<file path="src/rtl/sp_cmd_ctrl.sv">
// ============================================================================
// sp_cmd_ctrl - JTAG source/probe command bridge onto a req/ack register bus
// Revision: 1.0
// ============================================================================
`default_nettype none

module sp_cmd_ctrl #(
    parameter  int ADDR_WIDTH = 8,
    parameter  int DATA_WIDTH = 32,
    parameter  int TIMEOUT    = 255,
    localparam int SRC_W      = 2 + ADDR_WIDTH + DATA_WIDTH,
    localparam int PRB_W      = 3 + DATA_WIDTH
) (
    input  logic                  clk,
    input  logic                  rst,
    input  logic [SRC_W-1:0]      source,
    output logic [PRB_W-1:0]      probe,
    output logic                  bus_req,
    output logic                  bus_we,
    output logic [ADDR_WIDTH-1:0] bus_addr,
    output logic [DATA_WIDTH-1:0] bus_wdata,
    input  logic                  bus_ack,
    input  logic [DATA_WIDTH-1:0] bus_rdata
);

    localparam int CNT_W = (TIMEOUT < 1) ? 1 : $clog2(TIMEOUT + 1);
    localparam logic [CNT_W-1:0] C_TMO     = CNT_W'(TIMEOUT);
    localparam logic [CNT_W-1:0] C_CNT_MAX = '1;

    typedef enum logic [1:0] {
        ST_IDLE = 2'd0,
        ST_REQ  = 2'd1,
        ST_DONE = 2'd2
    } state_t;

    state_t                  r_state;
    state_t                  r_next;
    logic [SRC_W-1:0]        r_s1;
    logic [SRC_W-1:0]        r_s2;
    logic [SRC_W-1:0]        r_s3;
    logic                    r_last_tog;
    logic                    r_tog;
    logic                    r_we;
    logic [ADDR_WIDTH-1:0]   r_addr;
    logic [DATA_WIDTH-1:0]   r_wdata;
    logic [CNT_W-1:0]        r_cnt;
    logic [1:0]              r_status;
    logic [DATA_WIDTH-1:0]   r_data;
    logic [PRB_W-1:0]        r_probe;

    logic                    w_detect;
    logic                    w_timeout;

    // A command is taken only once the synchronised word has been stable for a cycle
    assign w_detect  = (r_s2 == r_s3) && (r_s2[SRC_W-1] != r_last_tog);
    assign w_timeout = (TIMEOUT != 0) && (r_cnt == C_TMO);

    always_ff @(posedge clk or posedge rst) begin
        if (rst) begin
            r_state <= ST_IDLE;
        end else begin
            r_state <= r_next;
        end
    end

    always_comb begin
        r_next = r_state;
        case (r_state)
            ST_IDLE: if (w_detect) r_next = ST_REQ;
            ST_REQ:  if (bus_ack || w_timeout) r_next = ST_DONE;
            ST_DONE: r_next = ST_IDLE;
            default: r_next = ST_IDLE;
        endcase
    end

    always_ff @(posedge clk or posedge rst) begin
        if (rst) begin
            r_s1       <= '0;
            r_s2       <= '0;
            r_s3       <= '0;
            r_last_tog <= 1'b0;
            r_tog      <= 1'b0;
            r_we       <= 1'b0;
            r_addr     <= '0;
            r_wdata    <= '0;
            r_cnt      <= '0;
            r_status   <= 2'b00;
            r_data     <= '0;
            r_probe    <= '0;
        end else begin
            r_s1 <= source;
            r_s2 <= r_s1;
            r_s3 <= r_s2;
            case (r_state)
                ST_IDLE: begin
                    if (w_detect) begin
                        r_tog   <= r_s2[SRC_W-1];
                        r_we    <= r_s2[SRC_W-2];
                        r_addr  <= r_s2[DATA_WIDTH +: ADDR_WIDTH];
                        r_wdata <= r_s2[DATA_WIDTH-1:0];
                        r_cnt   <= '0;
                    end
                end
                ST_REQ: begin
                    // Ack has priority over a coincident timeout
                    if (bus_ack) begin
                        r_status <= 2'b00;
                        r_data   <= r_we ? r_wdata : bus_rdata;
                    end else if (w_timeout) begin
                        r_status <= 2'b01;
                        r_data   <= '0;
                    end else if (r_cnt != C_CNT_MAX) begin
                        r_cnt <= r_cnt + CNT_W'(1);
                    end
                end
                ST_DONE: begin
                    r_probe    <= {r_tog, r_status, r_data};
                    r_last_tog <= r_tog;
                end
                default: ;
            endcase
        end
    end

    assign bus_req   = (r_state == ST_REQ);
    assign bus_we    = r_we;
    assign bus_addr  = r_addr;
    assign bus_wdata = r_wdata;
    assign probe     = r_probe;

endmodule

`default_nettype wire

</file>
<file path="config.mk">
export PLATFORM = ihp-sg13g2
export DESIGN_NAME = sp_cmd_ctrl
export DESIGN_NICKNAME = d
export VERILOG_FILES = /design/src/rtl/sp_cmd_ctrl.sv
export SDC_FILE = /design/constraint.sdc
export NUM_CORES = 1
export LEC_CHECK = 0
export BUFFER_PORTS_ARGS = -buffer_cell sg13g2_buf_1
export CELL_PAD_IN_SITES_DETAIL_PLACEMENT = 1
export CELL_PAD_IN_SITES_GLOBAL_PLACEMENT = 1
export CORE_MARGIN = 20
export CORE_UTILIZATION = 47
export CTS_CLUSTER_SIZE = 8
export DETAILED_ROUTE_END_ITERATION = 10
export GPL_TIMING_DRIVEN = 0
export HOLD_SLACK_MARGIN = 0.06
export PLACE_DENSITY_LB_ADDON = 0.1
export RECOVER_POWER = 25
export SYNTH_ARGS = -nofsm -noshare
export SYNTH_HDL_FRONTEND = slang
export SYNTH_SLANG_ARGS = --single-unit
export TNS_END_PERCENT = 30
</file>
<file path="constraint.sdc">
create_clock -name clk -period 6.1 [get_ports clk]
set_clock_uncertainty 0.15 [all_clocks]
set_input_delay 1.22 -clock clk [delete_from_list [all_inputs] [get_ports clk]]
set_output_delay 1.22 -clock clk [all_outputs]
set_load 0.01 [all_outputs]
</file>
# --- Yosys cells after proc, flatten, opt, wreduce, memory -nomap -nowiden ---
# Index checks and enable logic that the tools add are counted.
word_totals:
  ff_bits: 248
  inputBits: 77
  wordCells: 47
op_classes:
  n_addsub: 1
  eq_ne: 11
  n_mux: 13
  n_reduce_logical: 9
ops:
  columns: ["cell", "count"]
  rows:
  - ["$mux W32", 3]
  - ["$eq A42 B42 Y1", 1]
  - ["$mux W8", 4]
  - ["$pmux W8 S2", 1]
  - ["$add A8 B1 Y8 const B", 1]
  - ["$eq A8 B8 Y1 const B", 1]
  - ["$mux W2", 4]
  - ["$ne A8 B8 Y1 const B", 1]
  - ["$ne A2 B2 Y1 const B", 3]
  - ["$reduce_and A2 Y1", 3]
  - ["$reduce_and A5 Y1", 1]
  - ["$ne A2 B1 Y1 const B", 2]
  - ["$pmux W2 S2", 1]
  - ["$reduce_bool A2 Y1", 2]
  - ["$eq A2 B1 Y1 const B", 1]
  - ["$eq A2 B2 Y1 const B", 1]
  - ["$logic_not A2 Y1", 1]
  - ["$logic_and A1 B1 Y1", 1]
  - ["$logic_or A1 B1 Y1", 1]
  - ["$ne A1 B1 Y1", 1]

# --- Logic depth before layout (Yosys ltp) ---
# Gate-level depths: netlist of run 1.
depth:
  ltp_word: 5
  depth_mapped: 7

# --- Worst setup path after synthesis of run 1 ---
# No wires, ideal clock.
synth_path:
  path_type: "input port to flip-flop"
  from: "in bus_ack"
  to: "reg r_cnt[6]"
  setup_time_ns: 0.125
  arrival_time_ns: 1.646
  required_ns: 5.825
  slack_ns: 4.178
  stages: 5
  path_buffers: 1
  path_cell_list: "inv_1 nand3_1 buf_1 o21ai_1 o21ai_1"
synth_via:
  elab_chain_cells: 2
synth_lines:
  columns: ["item", "line_no", "text"]
  rows:
  - ["from (decl)", "22", "input logic bus_ack,"]
  - ["$ne A2 B2 Y1 (no source line)", null, null]
  - ["$reduce_and A5 Y1 (no source line)", null, null]
  - ["to (signal assigned)", "113", "r_cnt <= r_cnt + CNT_W'(1);"]
  - ["to (decl)", "46", "logic [CNT_W-1:0] r_cnt;"]
# Every way passes these cells.
# A chain may end at the register's enable or synchronous reset.

==> qor.txt, run 1 <==
Status -> completed
FMAX -> 0.429 GHz
Via density -> 6.22
Max Cap Viol -> 0
Worst hold slack -> 0.0518 ns
Fillcell total -> 1,879
CTS clk-pin slew, worst paths -> 0.02 ns
Rows -> 48
Syn Area/Cell -> 26.3 um2
P per Cell Area -> 178 mW/mm2
Max-fanout violation count -> 0
Clock power frac -> 36.7%
Gate power share -> 2.5%
Detailed-route DRC error count -> 0
CTS Buf Count -> 40
Cell Area, Synth -> 0.0164 mm2
Syn-to-layout area delta -> 23.8%
Peak supply drop -> 0.00178 V
First-pass GRT wire length -> 49,600 um
CP Data Arrival Time -> 2.28 ns
CP Class -> input pin to asynchronous set/reset pin
Switching share of power -> 14.1%
Post-layout util -> 60.0%
Number of I/O port buffers -> 152
Clk root buf -> buf_8
Post-CTS sizing -> 0
Yosys warning count -> 1
Worst-margin pin slew -> 0.321 ns
Total chip power -> 3.62 mW
Via count -> 5,750
Die width -> 227 um
Gr usage total -> 8.52%
Total wire length -> 32,700 um
Ant diodes -> 0
Most frequent cells in the layout -> dfrbpq_1 (245), buf_1 (240), mux2_1 (76)
Tcrit/Tclk final -> 38.2%
RePlAce Congestion -> 0.545
Relative slew slack -> 87.2%
Crit Path Max Fanout -> 8
Nets -> 1,002
Worst Path Required -> 6.05 ns
Seq pwr share -> 60.8%
Starting Density -> 48.5%
Internal -> 3.11 mW
Htree depth -> 3
Wire per inst -> 35.3 um
Critical path endpoint category -> asynchronous set/reset pin
Syn Nets -> 701
Placed instance count -> 845
Multi-input logic area -> 0.00411 mm2
Most common cell after layout, fill and taps aside -> dfrbpq_1
Sequential share of the synthesized area -> 73.1%
Initial DRC count -> 270
CTS Hold Bufs -> 38
CTS tree -> done
Unrepaired setup endpoints after global routing -> no
Worst-Skew Late Latency -> 0.29 ns
Reg area -> 0.0120 mm2
Initial antenna violation count -> 0
Hold Path Class -> register to register
Setup Viol. Count Final -> 0
Max Slew Vio Count -> 0
Overflow after GRT -> 0
Seq cells post-synth -> 245
Tmin final -> 2.33 ns
Total core area -> 0.0339 mm2
Height of the die -> 227 um
Startpoint types -> input pin
Post-CTS setup buffer count -> 0
Mapped Cells -> 624
Count of different cell masters after synthesis -> 28
Clock Tree Buf Depth -> 3
Vias in the first global route -> 6,460
Final Instance Count excl. Fillers -> 925
Routed Antenna Nets -> 0
Hold Fails Final Rpt -> 0
Sink Count -> 245
Layout cell share with drive strength beyond 1 -> 5.62%
HPWL Detailed -> 25,300 um
Largest net degree at the start of global routing -> 9
LEAKAGE -> 924 nW
P_sw -> 0.512 mW
I/O pin cnt -> 154
Die ar. -> 0.0515 mm2
Well Taps -> 0
Router iterations before antenna repair -> 4
-- cells in the mapped netlist (all sizes together) --
cell type,instances,share of area [%]
nand2b,47,2.6
xnor2,33,2.9
or2,1,0.055
a21o,2,0.15
and2,3,0.17
nor2b,36,2.0
nand2,12,0.53
tielo,1,0.044
mux2,76,8.4
and4,3,0.27
a21oi,34,1.9
a22oi,3,0.20
or4,3,0.27
and3,2,0.15
nand4,22,1.5
o21ai,41,2.3
nand3,6,0.33
buf,27,1.5
dfrbpq,245,73
xor2,5,0.44
nor3,6,0.33
nor4,7,0.53
inv,7,0.23
nor2,2,0.088
-- stage by stage --
stage / instance area [um2] / setup WS [ns] / setup TNS [ns]
detailed placement: 18000 / 3.47 / 0
floorplan: 16400 / 0.381 / 0
finish: 20300 / 3.77 / 0
global placement: 17500 / -0.930 / -209.79
global route: 20300 / 3.60 / 0
CTS: 20300 / 3.73 / 0
-- cells by family after synthesis --
| kind of cell | after synthesis | synth area share, % |
|---|---|---|
| mux | 76 | 8.40 |
| buf+inv | 34 | 1.78 |
| other cells | 1 | 0.0442 |
| simple gates | 150 | 8.77 |
| compound gates | 80 | 4.53 |
| flops | 245 | 73.1 |
| xor+xnor | 38 | 3.36 |
-- metal layers --
| metal | wire length [um] | global-route usage, % | vias to the layer above |
|---|---|---|---|
| Metal5 | 0 | 0 | - |
| Metal2 | 17700 | 21.6 | 2712 |
| Metal4 | 521 | 0.0599 | 0 |
| Metal3 | 14500 | 13.4 | 69 |
| Metal1 | - | - | 2969 |
-- power groups by stage --
stage	sequential (mW)	combinational (mW)	clock (mW)
after floorplan	2.24	0.0422	0
after global placement	2.26	0.0644	0
after detailed placement	2.22	0.0745	0
after CTS	2.20	0.0893	1.34
after global routing	2.21	0.0983	1.40
final	2.20	0.0889	1.33
-- layout make-up --
cell class,instances,area share [%]
Buffer,27,1.25
Clock buffer,42,8.30
Inverter,7,0.187
Multi-Input combinational cell,344,20.2
Sequential cell,245,59.0
Tie cell,1,0.0357
Timing Repair Buffer,259,10.9
-- sequential cells by signal (all words and copies together), names as in the netlist, 2 cells and up --
register,cells
probe,34
r_state,2
r_cnt,8
bus_wdata,32
r_s1,42
r_s2,42
r_s3,42
r_data,32
bus_addr,8
-- critical path: stages --
cell	delay (ns)
buf_1	0.06
inv_1	0.07
buf_1	0.21
buf_1	0.24
buf_1	0.22
buf_1	0.26
-- worst paths after layout --
path / from / to / slack, ns / cells after the start
setup reg to reg: r_s2[16] / bus_addr[2] / 3.77 / 9
hold reg to reg: r_s1[12] / r_s2[12] / 0.05 / 0
max in group clk: r_s2[16] / bus_addr[2] / 3.77 / 9
hold / removal: r_s1[12] / r_s2[12] / 0.05 / 0
setup / recovery: rst / r_s2[23] / 3.77 / 6
min in group asynchronous: rst / r_s3[25] / 1.40 / 4
Note: power is estimated with default switching activity, not from simulation.
==> run 2: changes to the inputs <==
- clock period: 6.1 -> 2.3 ns (I/O delays scaled with it)
==> run 2 against run 1 <==
Effect of this change: setup slack lost 3.6 ns; critical endpoint is now bus_wdata[20]; count of clock-buffer cells in the layout is the same; non-clock buffer count is 2 lower; total power grew to 2.7 times the previous value; sequential power rose to 2.7 times the previous value; global-route usage down 0.14 points; routed wire length is 1.0% lower; die area unchanged; via count is 1.1% lower; critical path depth is 3 higher; core utilization about the same; flip-flop and latch count is the same.
==> qor.txt, run 2 (synthesis gave the netlist of run 1 again) <==
Tmin final -> 2.13 ns
Well Taps -> 0 (unchanged)
FMAX -> 0.470 GHz
Rows -> 48 (unchanged)
Nets -> 1,000 (-0.20%)
Most frequent cells in the layout -> dfrbpq_1 (245), buf_1 (237), mux2_1 (76)
CP Data Arrival Time -> 2.15 ns (-0.13 ns)
Post-CTS setup buffer count -> 0 (unchanged)
Cell mode on critical path -> buf_8
HPWL Detailed -> 25,000 um (-1.2%)
Pre-CTS setup slack -> -0.0565 ns (-3.52 ns)
Critical path endpoint category -> register
Final WS setup -> 0.174 ns (-3.60 ns)
Reg2Reg Depth -> 9 (unchanged)
Max Slew Vio Count -> 0 (unchanged)
Max Cap Viol -> 0 (unchanged)
Critical path's slowest cell -> or4_1
P per Cell Area -> 473 mW/mm2 (+170%)
RePlAce Congestion -> 0.549 (+0.66%)
Post-layout util -> 60.0% (about the same)
Layout cell share with drive strength beyond 1 -> 5.96% (+0.34 points)
Ant diodes -> 0 (unchanged)
Height of the die -> 227 um (unchanged)
Clk root buf -> buf_8
Tcrit/Tclk final -> 92.4%
Wire per inst -> 35.0 um (-0.83%)
CP Class -> register to register
Worst-Skew Late Latency -> 0.29 ns (about the same)
CTS Buf Count -> 40 (unchanged)
Peak supply drop -> 0.00422 V (+140%)
Startpoint types -> register
Status -> completed
Hold Path Class -> register to register
Most common cell after layout, fill and taps aside -> dfrbpq_1
Worst Path Required -> 2.32 ns (-3.73 ns)
Unrepaired setup endpoints after global routing -> no
CTS tree -> done
LEAKAGE -> 929 nW (+0.54%)
Htree depth -> 3 (unchanged)
Worst-margin pin slew -> 0.319 ns (-0.00180 ns)
Overflow after GRT -> 0 (unchanged)
Sink Count -> 245 (unchanged)
Router iterations before antenna repair -> 4 (unchanged)
Hold Path Depth -> 0 (unchanged)
Hold Fails Final Rpt -> 0 (unchanged)
Slowest cell delay on critical path -> 0.28 ns (+0.02 ns)
Routed Antenna Nets -> 0 (unchanged)
Worst-path cell chain -> xnor2_1 -> nand4_1 -> or4_1 -> nor4_2 -> buf_8 -> buf_2 -> buf_8 -> buf_1 -> mux2_1
Setup Viol. Count Final -> 0 (unchanged)
Detailed-route DRC error count -> 0 (unchanged)
Total core area -> 0.0339 mm2 (unchanged)
Vias in the first global route -> 6,306 (-2.4%)
Starting Density -> 48.5% (unchanged)
Via density -> 6.16 (-0.85%)
Relative slew slack -> 87.3% (about the same)
Die ar. -> 0.0515 mm2 (unchanged)
Clock Tree Buf Depth -> 3 (unchanged)
Die width -> 227 um (unchanged)
I/O pin cnt -> 154 (unchanged)
Total wire length -> 32,300 um (-1.0%)
Syn-to-layout area delta -> 23.7% (about the same)
Initial DRC count -> 249 (-7.8%)
Gr usage total -> 8.38% (-0.14 points)
First-pass GRT wire length -> 48,700 um (-1.8%)
CTS clk-pin slew, worst paths -> 0.03 ns (about the same)
Via count -> 5,689 (-1.1%)
Initial antenna violation count -> 0 (unchanged)
Crit Path Max Fanout -> 8 (unchanged)
Fillcell total -> 1,862 (-0.90%)
Largest net degree at the start of global routing -> 9 (unchanged)
Largest regs -> r_s1 x42, r_s2 x42, r_s3 x42
Max-fanout violation count -> 0 (unchanged)
Number of I/O port buffers -> 152 (unchanged)
run 2: cell types whose count changed in the layout (fill, tap and decap cells not counted):
cell           before  now
buf_1             240  237
inv_1               7    6
dlygate4sd3_1      38   37
inv_4               0    1
buf_2               5    7
run 2: path summary, 6_finish.rpt:
| kind | startpoint | to | slack, ns |
|---|---|---|---|
| min in group asynchronous | rst | r_data[30] | 0.65 |
| worst min-delay path | r_s1[30] | r_s2[30] | 0.06 |
| max in group asynchronous | rst | r_s2[23] | 0.57 |
| worst min register to register | r_s1[30] | r_s2[30] | 0.06 |
| worst max register to register | r_s2[15] | bus_wdata[20] | 0.17 |
| worst max-delay path | r_s2[15] | bus_wdata[20] | 0.17 |
run 2: routing by layer:
metal	global-route usage, %	vias to the layer above	wire length [um]
Metal3	13.3	69	14300
Metal1	-	2960	-
Metal2	21.0	2660	17500
Metal5	0	-	0
Metal4	0.103	0	587
run 2: layout make-up:
class,instances,area (um2),share of cell area (%)
clock buffers,42,1690,8.31
repair buffers,257,2200,10.9
inverters,7,43.5,0.214
plain buffers,27,254,1.25
multi-input cells,344,4110,20.3
tie cells,1,7.26,0.0357
flip-flops and latches,245,12000,59.1
run 2: power breakdown:
part / total, mW / internal, mW / switching (mW)
Clock: 3.53 / 2.34 / 1.19
Sequential: 5.84 / 5.80 / 0.0391
Combinational: 0.235 / 0.110 / 0.124
Total: 9.61 / 8.25 / 1.36
run 2: what timing repair did:
item,4_1_cts,5_1_grt
hold endpoints to repair,37,0
resized for setup,1,1
hold buffers,37,0
endpoints found under the setup margin,10,8
pin swaps,0,1
run 2: per-stage QoR:
stage	instances	power, mW	TNS [ns]	hold WS [ns]	area, um2
after floorplan	624	5.99	0	0.0336	16400
after global placement	776	6.07	-7.46	0.0337	17500
after detailed placement	844	6.08	-0.423	0.0350	18000
after CTS	923	9.64	0	0.0605	20300
after global routing	923	9.83	0	0.0646	20300
final	923	9.61	0	0.0556	20300
run 2: critical path: cells and delay by family (launching register included):
kind	cells	cell delay, ns
AND/OR/NAND/NOR	3	0.71
buffers and inverters	4	0.61
flip-flops	1	0.22
multiplexers	1	0.20
XOR/XNOR	1	0.11
